### src/rtl/m_mc_ctrl.sv
// Multicycle control FSM for the MIPS-subset core: sequences fetch, decode,
// execute, memory and write-back, and counts retired instructions.
module m_mc_ctrl #(
  parameter int P_CNT_W = 32
) (
  input  logic               w_clk,
  input  logic               w_rst,
  input  logic [5:0]         w_op,
  input  logic [5:0]         w_funct,
  input  logic               w_zero,
  input  logic               w_imem_ack,
  input  logic               w_dmem_ack,
  output logic               w_imem_req,
  output logic               w_dmem_req,
  output logic               w_dmem_we,
  output logic               w_ir_we,
  output logic               w_pc_we,
  output logic [1:0]         w_pc_sel,
  output logic               w_rf_we,
  output logic               w_rf_dst,
  output logic               w_wb_sel,
  output logic               w_alu_src,
  output logic [1:0]         w_alu_op,
  output logic [2:0]         w_state,
  output logic               w_illegal,
  output logic [P_CNT_W-1:0] w_retired
);

  typedef enum logic [2:0] {
    ST_IF   = 3'd0,
    ST_ID   = 3'd1,
    ST_EX   = 3'd2,
    ST_MEM  = 3'd3,
    ST_WB   = 3'd4,
    ST_HALT = 3'd5
  } state_t;

  localparam logic [5:0] OP_R    = 6'h00;
  localparam logic [5:0] OP_J    = 6'h02;
  localparam logic [5:0] OP_BEQ  = 6'h04;
  localparam logic [5:0] OP_BNE  = 6'h05;
  localparam logic [5:0] OP_ADDI = 6'h08;
  localparam logic [5:0] OP_LW   = 6'h23;
  localparam logic [5:0] OP_SW   = 6'h2b;

  function automatic logic f_is_legal(input logic [5:0] op, input logic [5:0] funct);
    logic ok;
    ok = 1'b0;
    case (op)
      OP_R: begin
        case (funct)
          6'h20, 6'h22, 6'h24, 6'h25, 6'h2a: ok = 1'b1;
          default: ok = 1'b0;
        endcase
      end
      OP_J, OP_BEQ, OP_BNE, OP_ADDI, OP_LW, OP_SW: ok = 1'b1;
      default: ok = 1'b0;
    endcase
    return ok;
  endfunction

  state_t             state_r;
  logic               illegal_r;
  logic [P_CNT_W-1:0] retired_r;
  logic               retire_s;

  logic legal_s, is_r_s, is_j_s, is_beq_s, is_bne_s, is_br_s, is_lw_s, is_sw_s, is_mem_s;

  assign legal_s  = f_is_legal(w_op, w_funct);
  assign is_r_s   = (w_op == OP_R);
  assign is_j_s   = (w_op == OP_J);
  assign is_beq_s = (w_op == OP_BEQ);
  assign is_bne_s = (w_op == OP_BNE);
  assign is_br_s  = is_beq_s | is_bne_s;
  assign is_lw_s  = (w_op == OP_LW);
  assign is_sw_s  = (w_op == OP_SW);
  assign is_mem_s = is_lw_s | is_sw_s;

  assign w_state   = state_r;
  assign w_illegal = illegal_r;
  assign w_retired = retired_r;

  // Datapath strobes and retire pulse, decoded from the current state and inputs.
  always_comb begin
    w_imem_req = 1'b0;
    w_dmem_req = 1'b0;
    w_dmem_we  = 1'b0;
    w_ir_we    = 1'b0;
    w_pc_we    = 1'b0;
    w_pc_sel   = 2'b00;
    w_rf_we    = 1'b0;
    w_rf_dst   = 1'b0;
    w_wb_sel   = 1'b0;
    w_alu_src  = 1'b0;
    w_alu_op   = 2'b00;
    retire_s   = 1'b0;
    if (w_rst) begin
      retire_s = 1'b0;
    end else begin
      case (state_r)
        ST_IF: begin
          w_imem_req = 1'b1;
          w_ir_we    = w_imem_ack;
          w_pc_we    = w_imem_ack;
        end
        ST_ID: begin
          w_pc_we  = legal_s & is_j_s;
          w_pc_sel = is_j_s ? 2'b10 : 2'b00;
          retire_s = legal_s & is_j_s;
        end
        ST_EX: begin
          w_alu_src = ~(is_r_s | is_br_s);
          w_alu_op  = is_r_s ? 2'b10 : (is_br_s ? 2'b01 : 2'b00);
          w_pc_we   = (is_beq_s & w_zero) | (is_bne_s & ~w_zero);
          w_pc_sel  = is_br_s ? 2'b01 : 2'b00;
          retire_s  = is_br_s;
        end
        ST_MEM: begin
          w_dmem_req = 1'b1;
          w_dmem_we  = is_sw_s;
          w_alu_src  = 1'b1;
          retire_s   = w_dmem_ack & is_sw_s;
        end
        ST_WB: begin
          w_rf_we  = 1'b1;
          w_rf_dst = is_r_s;
          w_wb_sel = is_lw_s;
          retire_s = 1'b1;
        end
        ST_HALT: retire_s = 1'b0;
        default: retire_s = 1'b0;
      endcase
    end
  end

  // State sequencing, sticky illegal flag and retired-instruction counter.
  always_ff @(posedge w_clk) begin
    if (w_rst) begin
      state_r   <= ST_IF;
      illegal_r <= 1'b0;
      retired_r <= '0;
    end else begin
      if (retire_s) begin
        retired_r <= retired_r + P_CNT_W'(1);
      end
      case (state_r)
        ST_IF: begin
          if (w_imem_ack) state_r <= ST_ID;
        end
        ST_ID: begin
          if (!legal_s) begin
            state_r   <= ST_HALT;
            illegal_r <= 1'b1;
          end else if (is_j_s) begin
            state_r <= ST_IF;
          end else begin
            state_r <= ST_EX;
          end
        end
        ST_EX: begin
          if (is_br_s)       state_r <= ST_IF;
          else if (is_mem_s) state_r <= ST_MEM;
          else               state_r <= ST_WB;
        end
        ST_MEM: begin
          if (w_dmem_ack) state_r <= is_sw_s ? ST_IF : ST_WB;
        end
        ST_WB:   state_r <= ST_IF;
        ST_HALT: state_r <= ST_HALT;
        default: state_r <= ST_IF;
      endcase
    end
  end

endmodule

### config.mk
export PLATFORM = ihp-sg13g2
export DESIGN_NAME = m_mc_ctrl
export DESIGN_NICKNAME = d
export VERILOG_FILES = /design/src/rtl/m_mc_ctrl.sv
export SDC_FILE = /design/constraint.sdc
export NUM_CORES = 1
export LEC_CHECK = 0
export BUFFER_PORTS_ARGS = -buffer_cell sg13g2_buf_4
export CORE_ASPECT_RATIO = 1.5
export CORE_MARGIN = 20
export CORE_UTILIZATION = 35
export CTS_CLUSTER_DIAMETER = 100
export DETAILED_ROUTE_END_ITERATION = 6
export GPL_TIMING_DRIVEN = 0
export HOLD_SLACK_MARGIN = 0.1
export MAX_ROUTING_LAYER = Metal4
export PLACE_DENSITY = 0.53
export SLEW_MARGIN = 20
export SYNTH_ARGS = -nofsm -noshare
export SYNTH_HDL_FRONTEND = slang
export SYNTH_SLANG_ARGS = --single-unit
### constraint.sdc
create_clock -name w_clk -period 3.9 [get_ports w_clk]
set_clock_uncertainty 0.1 [all_clocks]
set_input_delay 0.39 -clock w_clk [delete_from_list [all_inputs] [get_ports w_clk]]
set_output_delay 0.39 -clock w_clk [all_outputs]
set_load 0.005 [all_outputs]
==> results.json, run 1 <==
{
  "yosys-top-cells-count": "nor2_1, dfrbpq_1, a21oi_1, mux2_1, nor2b_1",
  "fillers": 799,
  "yosysMostFrequentCell": "nor2_1",
  "htreeDepth": 3,
  "cts_buffer_depth": 2,
  "yosys.area.top_type": "dfrbpq_1",
  "place_ws_ps": 1950,
  "clk_latency_ps": 230,
  "layout_min_cycle_time_ps": 2120,
  "rows": 36,
  "maxCapViolCount": 0,
  "drc": 0,
  "avgSynthCellArea_um2": 14.4,
  "dr.pass1.iters": 4,
  "drtIter0Drc": 105,
  "tightestPinTransition_ps": 352,
  "crit_path_end_kind": "output port",
  "cts_root_buffer": "buf_4",
  "wl_per_cell_um": 24.0,
  "final-hold-violation-count": 0,
  "synth_cell_types": 30,
  "critPathKind": "flop to output port",
  "critPathRequiredTime_ps": 3410,
  "vias_per_cell": 5.53,
  "cts.repair.resized": 0,
  "setup_ws_ps": 1780,
  "place_area_um2": 6020,
  "leakagePower_nw": 440,
  "setup_viol": 0,
  "grt_max_degree": 9,
  "hp-start": "w_illegal",
  "antenna_left": 0,
  "routed_wl_um": 11000,
  "whs_ps": 199,
  "gp_congestion": 0.657,
  "netlist_instances": 326,
  "max_freq_mhz": 471,
  "antenna_found_initial": 0,
  "synth_top_area_share": 0.376,
  "rsz0062_at_grt": "no",
  "cts_tree": "built",
  "ys_warn_count": 1,
  "syn_area_um2": 4690,
  "crit_path_max_fanout": 8,
  "setup_tns_ps": 0,
  "report.final.slew_viol_count": 0,
  "cts_setup_buffers": 0,
  "drive_above_1_share": 0.188,
  "nWellTaps": 0,
  "arrival_ps": 1630,
  "ctsHoldBuffers": 0,
  "dieArea_um2": 24400,
  "io_buffers": 65,
  "start_util": 0.366,
  "antenna_cells": 0,
  "ys_ff_latch": 36,
  "fin_util": 0.482,
  "max-slew-margin-rel": 0.860,
  "hpwl_um": 9020,
  "vias": 2529,
  "startpoint_type": "flop",
  "seq_area_frac_synth": 0.376,
  "die_w_um": 135,
  "grt_usage": 0.0889,
  "ys_top_cells_by_area": "dfrbpq_1, mux2_1, a21oi_1",
  "synth_ff_type": "dfrbpq_1",
  "grt_pass1_wl_um": 17300,
  "crit_path_start": "w_state[2]",
  "drv_fanout": 0,
  "die_y_um": 182,
  "clkTransAtPathRegs_ps": 40,
  "power_density_nw_per_um2": 128,
  "grt-ovfl-total": 0,
  "ios": 66,
  "finalCritPeriodShare": 0.545,
  "fin_area_um2": 6170,
  "status": "completed",
  "core_area_um2": 12800,
  "grt_pass1_vias": 2592,
  "clkSinkCount": 36,
  "area_delta_synth_final_pct": 31.6,
  "timing.rr.start": "w_retired[6]",
  "vdd_drop_max_uv": 725,
  "cts_buffers": 9,
  "fin_nets": 472,
  "min-delay-path-class": "flop to flop"
}
-- cells in the final DEF (no fill, tap or decap), types with 18 or more instances in the layout --
master,instances
a21oi_1,33
buf_1,32
buf_4,75
dfrbpq_1,36
mux2_1,29
nand2_1,19
nand3_1,18
nor2_1,40
nor2b_1,29
tiehi,36
-- worst max-delay path, stage by stage (launching register included) --
cell	delay, ps
dfrbpq_1	180
buf_1	90
buf_1	150
nor2_1	270
nand2_1	230
nor3_1	190
and2_1	130
or3_1	80
buf_4	90
-- final cells by class --
class                           count  area, µm²  area share
Clock inverter                      4       21.8     0.00353
Timing Repair Buffer               83       1070       0.174
Tie cell                           36        261      0.0424
Sequential cell                    36       1760       0.286
Multi-Input combinational cell    256       2670       0.433
Buffer                             20        176      0.0285
Clock buffer                        9        131      0.0212
Inverter                           13       70.8      0.0115
-- through the flow --
step	total power, W	instances
final	0.000787	457
after detailed placement	0.000613	444
after global placement	0.000608	426
after floorplan	0.000566	361
after global routing	0.000822	457
after CTS	0.000797	457
-- worst paths after layout --
check,slack [ps],to,cells after the start
setup / recovery,1780,w_pc_we,8
hold / removal,200,w_illegal,2
setup reg to reg,1960,w_retired[24],8
hold reg to reg,200,w_illegal,2
-- power by group --
group / internal, W / switching (W) / total [W]
clock network: 0.0000877 / 0.0000929 / 0.000181
logic: 0.0000421 / 0.0000501 / 0.0000923
registers: 0.000507 / 0.00000631 / 0.000514
total: 0.000637 / 0.000149 / 0.000787
-- registers in the layout, indices dropped and copies added (netlist names) --
| signal | count |
|---|---|
| w_state | 3 |
| w_retired | 32 |
| w_illegal | 1 |
-- metal layers --
metal | wire [µm] | part of all wire | vias to the layer above | track usage
Metal3 | 4380 | 0.40 | 36 | 0.0894
Metal2 | 6330 | 0.58 | 1105 | 0.177
Metal4 | 269 | 0.025 | 0 | 0
Metal5 | 0 | 0 | - | -
Metal1 | - | - | 1388 | -
-- cell families (layout without fill, tap and decap cells) --
kind of cell,after synthesis,after routing,synth area share
simple gates,171,171,0.332
xor+xnor,1,1,0.00310
flops,36,36,0.376
buf+inv,33,129,0.0526
compound gates,55,55,0.122
other cells,1,36,0.00155
mux,29,29,0.112
Note: power is estimated with default switching activity, not from simulation.
==> run 2: changes to the inputs <==
--- a/config.mk
+++ b/config.mk
@@ -5,6 +5,7 @@
 export SDC_FILE = /design/constraint.sdc
 export NUM_CORES = 1
 export LEC_CHECK = 0
+export ABC_AREA = 1
 export BUFFER_PORTS_ARGS = -buffer_cell sg13g2_buf_4
 export CORE_ASPECT_RATIO = 1.5
 export CORE_MARGIN = 20
@@ -14,7 +15,7 @@
 export GPL_TIMING_DRIVEN = 0
 export HOLD_SLACK_MARGIN = 0.1
 export MAX_ROUTING_LAYER = Metal4
-export PLACE_DENSITY = 0.53
+export PLACE_DENSITY = 0.55
 export SLEW_MARGIN = 20
 export SYNTH_ARGS = -nofsm -noshare
 export SYNTH_HDL_FRONTEND = slang
==> constraint.sdc (replaced) <==
create_clock -name w_clk -period 2.13 [get_ports w_clk]
set_clock_uncertainty 0.1 [all_clocks]
set_input_delay 0.213 -clock w_clk [delete_from_list [all_inputs] [get_ports w_clk]]
set_output_delay 0.213 -clock w_clk [all_outputs]
set_load 0.005 [all_outputs]
==> run 2 against run 1 <==
Flip-flop and latch count is the same. First-iteration DRC count down 25%. Die area is 15% lower. Via count down 21%. Critical path type is now input port to flop. Sequential power up 87%. Critical endpoint is now w_retired[7]. Power rose by 87%. Global-route usage shrank 0.95 points. Core utilization is 3.6 points higher. Non-clock buffer count fell by 17. Combinational power rose by 100%. Clock power increased by 80%. Worst hold slack lost 75 ps.
==> results.json, run 2 <==
{
  "status": "completed",
  "critPathKind": "input port to flop",
  "die_w_um": 125,
  "antenna_cells": 0,
  "core_area_um2": 10200,
  "synth_top_area_share": 0.468,
  "area_delta_synth_final_pct": 40.5,
  "final_common_cell": "buf_4",
  "vias": 1986,
  "final-hold-violation-count": 0,
  "netlist_instances": 270,
  "ys_ff_latch": 36,
  "r2r-end": "w_retired[7]",
  "drtIter0Drc": 79,
  "grt_usage": 0.0794,
  "nWellTaps": 0,
  "synth_cell_types": 28,
  "maxCapViolCount": 0,
  "holdPathStages": 4,
  "leakagePower_nw": 328,
  "yosys.area.top_type": "dfrbpq_1",
  "die_y_um": 167,
  "power_density_nw_per_um2": 279,
  "start_util": 0.369,
  "dr.pass1.iters": 4,
  "rsz0062_at_grt": "no",
  "cts_buffers": 9,
  "vdd_drop_max_uv": 3300,
  "report.final.slew_viol_count": 0,
  "antenna_left": 0,
  "seq_area_frac_synth": 0.468,
  "ys_warn_count": 1,
  "timing.rr.start": "w_state[0]",
  "gp_congestion": 0.663,
  "clkSinkCount": 36,
  "cts_buffer_depth": 2,
  "fillers": 651,
  "whs_ps": 124,
  "place_ws_ps": -225,
  "layout_min_cycle_time_ps": 1960,
  "ctsHoldBuffers": 0,
  "setup_viol": 0,
  "startpoint_type": "input port",
  "multi_input_area_um2": 1810,
  "dp.cells": 376,
  "cts_root_buffer": "buf_4",
  "fin_nets": 415,
  "drc": 0,
  "syn_area_um2": 3770,
  "yosys-top-cells-count": "nand2_1, dfrbpq_1, nor2_1, inv_1, nor3_1",
  "routed_wl_um": 8490,
  "final_cell_mix": "buf_4, nand2_1, tiehi",
  "hpwl_um": 6890,
  "rows": 32,
  "synth_ff_type": "dfrbpq_1",
  "finalCritPeriodShare": 0.921,
  "tightestPinTransition_ps": 310,
  "seq_area_um2": 1770,
  "ios": 66,
  "ff2ff_path_depth": 19,
  "r2r_setup_slack_ps": 180,
  "io_buffers": 65,
  "hp-start": "w_rst",
  "arrival_ps": 1960,
  "finalPower_w": 0.00147,
  "drv_fanout": 0,
  "min-delay-path-class": "input port to flop",
  "whs_endpoint": "w_retired[31]",
  "grt-ovfl-total": 0,
  "crit_path_end_kind": "flop",
  "avgSynthCellArea_um2": 14.0,
  "antenna_found_initial": 0,
  "setup_ws_ps": 168,
  "htreeDepth": 3,
  "yosysMostFrequentCell": "nand2_1",
  "critPathRequiredTime_ps": 2130,
  "grt_pass1_wl_um": 13100,
  "ys_top_cells_by_area": "dfrbpq_1, nand2_1, nor3_1",
  "max_freq_mhz": 510,
  "grt_max_degree": 9,
  "crit_path_max_fanout": 8,
  "clk_latency_ps": 220,
  "cts_tree": "built",
  "drive_above_1_share": 0.268,
  "vias_per_cell": 4.97,
  "wl_per_cell_um": 21.2,
  "largest_register_ffs": 32,
  "clkTransAtPathRegs_ps": 40,
  "dieArea_um2": 20800,
  "stdcell_count": 400,
  "grt_pass1_vias": 1993,
  "max-slew-margin-rel": 0.876
}
-- run 2: cell types whose count changed in the layout (fill, tap and decap cells not counted), sizes merged, moves of 17 or more --
cell,delta
buf,-17
nand2,+26
a21oi,-19
mux2,-29
inv,+21
nor3,+26
nor2b,-20
-- run 2: worst max-delay path: stages --
cell     delay, ps
buf_4           70
nor2b_1        100
nand4_1        280
nor2_2         120
inv_1           60
nor2b_2         60
nand2_2         50
nand2_2         50
buf_4          130
inv_4           30
buf_2          110
nor2_2          80
and2_1         120
and2_1         120
nand2_2         70
nor2b_2         80
nand2_2         70
inv_1           50
nor2_1          40
nor3_2          60
-- run 2: final cells by class --
cell class                 instances  share of cell area
buffer                             4             0.00549
inverter                          34              0.0367
tie                               36              0.0494
clock buffer                       9              0.0247
timing repair buffer              82               0.203
clock inverter                     4             0.00411
sequential                        36               0.334
multi-input combinational        195               0.342
-- run 2: how the worst max path moves through the flow --
stage / slack (ps) / depth (start not counted) / start / to
floorplan: 420 / 16 / w_op[5] / w_retired[21]
global placement: -3 / 17 / w_op[5] / w_retired[21]
detailed placement: -230 / 20 / w_op[5] / w_retired[7]
CTS: 20 / 19 / w_state[0] / w_retired[8]
global route: 3 / 20 / w_op[5] / w_retired[8]
finish: 170 / 20 / w_op[5] / w_retired[7]
-- run 2: through the flow --
| stage | instance area [µm²] | utilization | setup TNS (ps) |
|---|---|---|---|
| floorplan | 4020 | - | 0 |
| global placement | 4960 | 0.486 | -3.25 |
| detailed placement | 5010 | 0.490 | -1120 |
| CTS | 5180 | 0.507 | 0 |
| global route | 5290 | 0.518 | 0 |
| finish | 5290 | 0.518 | 0 |
-- run 2: logic make-up after synthesis --
group | after synthesis | synth area share
other | 1 | 0.00193
AND/OR/NAND/NOR | 164 | 0.389
XOR/XNOR | 4 | 0.0154
buffers and inverters | 38 | 0.0592
flip-flops | 36 | 0.468
AO/OA/AOI/OAI | 27 | 0.0660
-- run 2: per-layer routing --
| metal | part of all wire | vias up | wire length (µm) | global-route usage |
|---|---|---|---|---|
| Metal2 | 0.58 | 819 | 4960 | 0.153 |
| Metal4 | 0.023 | 0 | 194 | 0.00133 |
| Metal1 | - | 1139 | - | - |
| Metal5 | 0 | - | 0 | - |
| Metal3 | 0.39 | 28 | 3340 | 0.0830 |
-- run 2: power by group --
group	internal [W]	switching (W)
clock	0.000160	0.000165
sequential	0.000944	0.0000194
combinational	0.0000892	0.0000961
total	0.00119	0.000280
-- run 2: what timing repair did --
item,CTS,global route
pin swaps,0,1
setup buffers,0,11
gates resized for setup,3,8
setup endpoints to repair,5,10
==> run 3: changes to the inputs <==
--- a/config.mk
+++ b/config.mk
@@ -7,7 +7,6 @@
 export LEC_CHECK = 0
 export ABC_AREA = 1
 export BUFFER_PORTS_ARGS = -buffer_cell sg13g2_buf_4
-export CORE_ASPECT_RATIO = 1.5
 export CORE_MARGIN = 20
 export CORE_UTILIZATION = 35
 export CTS_CLUSTER_DIAMETER = 100
@@ -16,6 +15,7 @@
 export HOLD_SLACK_MARGIN = 0.1
 export MAX_ROUTING_LAYER = Metal4
 export PLACE_DENSITY = 0.55
+export SKIP_LAST_GASP = 1
 export SLEW_MARGIN = 20
 export SYNTH_ARGS = -nofsm -noshare
 export SYNTH_HDL_FRONTEND = slang
==> run 3 against run 2 <==
Maximum frequency down 0.74%. Final area down 1.0%. Sequential power about the same. Critical path depth down 1. Non-clock buffer count down 8. Global-route usage up 0.28 points. Highest routed layer unchanged.
==> results.json, run 3 (synthesis gave the netlist of run 2 again) <==
{
  "status": "completed",
  "ctsHoldBuffers": 0,
  "fin_util": 0.516,
  "setup_tns_ps": 0,
  "rsz0062_at_grt": "yes",
  "rows": 26,
  "dieArea_um2": 20700,
  "max_freq_mhz": 506,
  "hpwl_um": 7060,
  "drive_above_1_share": 0.276,
  "route.metal3.wl_um": 3620,
  "cp_top_family": "simple AND/OR/NAND/NOR gates",
  "drc": 0,
  "layout_min_cycle_time_ps": 1980,
  "report.final.slew_viol_count": 0,
  "die_y_um": 144,
  "vias_per_cell": 5.04,
  "grt_pass1_wl_um": 13200,
  "grt_usage": 0.0822,
  "drtIter0Drc": 99,
  "start_util": 0.371,
  "timing.rr.start": "w_state[1]",
  "crit_path_frequent_cell": "nand2_2",
  "max-slew-margin-rel": 0.892,
  "crit_path_start": "w_state[1]",
  "grt_pass1_vias": 2038,
  "fin_nets": 407,
  "finalCritPeriodShare": 0.928,
  "core_area_um2": 10100,
  "area_delta_synth_final_pct": 39.1,
  "die_w_um": 144,
  "maxCapViolCount": 0,
  "dr.pass1.iters": 4,
  "critPathRequiredTime_ps": 2140,
  "stdcell_count": 392,
  "highest_layer": "Metal4",
  "arrival_ps": 1980,
  "place_ws_ps": -218,
  "routed_wl_um": 8550,
  "min-delay-path-class": "input port to flop",
  "path_cells": "inv_1, nor3_2, inv_2, nor2_2, nor2b_2, nand2_2, nand2_2, buf_4, inv_4, buf_2, nor2_2, and2_1, and2_1, nand2_2, nor2b_2, nand2_2, nor2b_2, nor2_1, nor2_1",
  "setup_ws_ps": 153,
  "gp_congestion": 0.606,
  "vias": 1977,
  "final_common_cell": "buf_4",
  "drv_fanout": 0,
  "final-hold-violation-count": 0,
  "final_cell_mix": "buf_4, nand2_1, tiehi",
  "io_buffers": 65,
  "slowest_delay_ps": 220,
  "ios": 66,
  "clk_latency_ps": 230,
  "startpoint_type": "flop",
  "wl_metal2_um": 4890,
  "power_density_nw_per_um2": 283,
  "clkTransAtPathRegs_ps": 40,
  "vdd_drop_max_uv": 2130,
  "wl_per_cell_um": 21.8,
  "antenna_cells": 0,
  "setup_viol": 0,
  "wl_metal4_um": 39,
  "whs_ps": 129,
  "antenna_left": 0,
  "hp-start": "w_imem_ack",
  "htreeDepth": 3,
  "cts_buffers": 9,
  "critPathKind": "flop to flop",
  "cts_buffer_depth": 2,
  "timing.critical_path.buf_inv": 5,
  "cts_root_buffer": "buf_4",
  "grt_max_degree": 9,
  "leakagePower_nw": 326,
  "crit_path_end_kind": "flop",
  "largest_register_ffs": 32,
  "crit_path_max_fanout": 8,
  "antenna_found_initial": 0,
  "clkSinkCount": 36,
  "dp.cells": 376,
  "nWellTaps": 0,
  "tightestPinTransition_ps": 270,
  "slowest_stage": "dfrbpq_1",
  "cts_tree": "built",
  "grt-ovfl-total": 0
}
run 3: final timing paths:
path | end | slack, ps | depth (start not counted)
worst max-delay path | w_retired[8] | 150 | 19
worst min register to register | w_retired[31] | 190 | 1
worst min-delay path | w_state[1] | 130 | 3
worst max register to register | w_retired[8] | 150 | 19
run 3: power breakdown:
part	total, W	switching (W)	internal, W
Clock	0.000329	0.000168	0.000160
Sequential	0.000961	0.0000182	0.000943
Combinational	0.000191	0.0000998	0.0000914
run 3: timing repair:
action | 4_1_cts | 5_1_grt
setup buffers | 0 | 3
pin swaps | 0 | 3
endpoints found under the hold margin | 0 | 0
setup endpoints to repair | 8 | 13
gates resized for setup | 3 | 9
run 3: stage by stage:
| stage | cell area [µm²] | total power (W) |
|---|---|---|
| global placement | 4960 | 0.00115 |
| global route | 5240 | 0.00155 |
| finish | 5240 | 0.00148 |
| CTS | 5180 | 0.00149 |
| floorplan | 4020 | 0.00106 |
| detailed placement | 5010 | 0.00115 |
run 3: routing by layer:
layer	GRT usage	up-vias
Metal1	-	1117
Metal2	0.152	850
Metal3	0.0921	10
Metal4	0	0
Metal5	-	-
run 3: worst register-to-register path: stages (launching register included):
cell and delay, ps:
dfrbpq_1 220, inv_1 90, nor3_2 110, inv_2 70
nor2_2 60, nor2b_2 130, nand2_2 50, nand2_2 60
buf_4 130, inv_4 30, buf_2 110, nor2_2 80
and2_1 120, and2_1 120, nand2_2 60, nor2b_2 80
nand2_2 70, nor2b_2 70, nor2_1 40, nor2_1 50
run 3: final cells by class:
type                    count  area, µm²
multi-input cells         195       1820
flip-flops and latches     36       1770
repair buffers             74       1020
clock buffers               9        131
fillers                   639       4900
plain buffers               4       29.0
inverters                  34        196
clock inverters             4       21.8
tie cells                  36        261
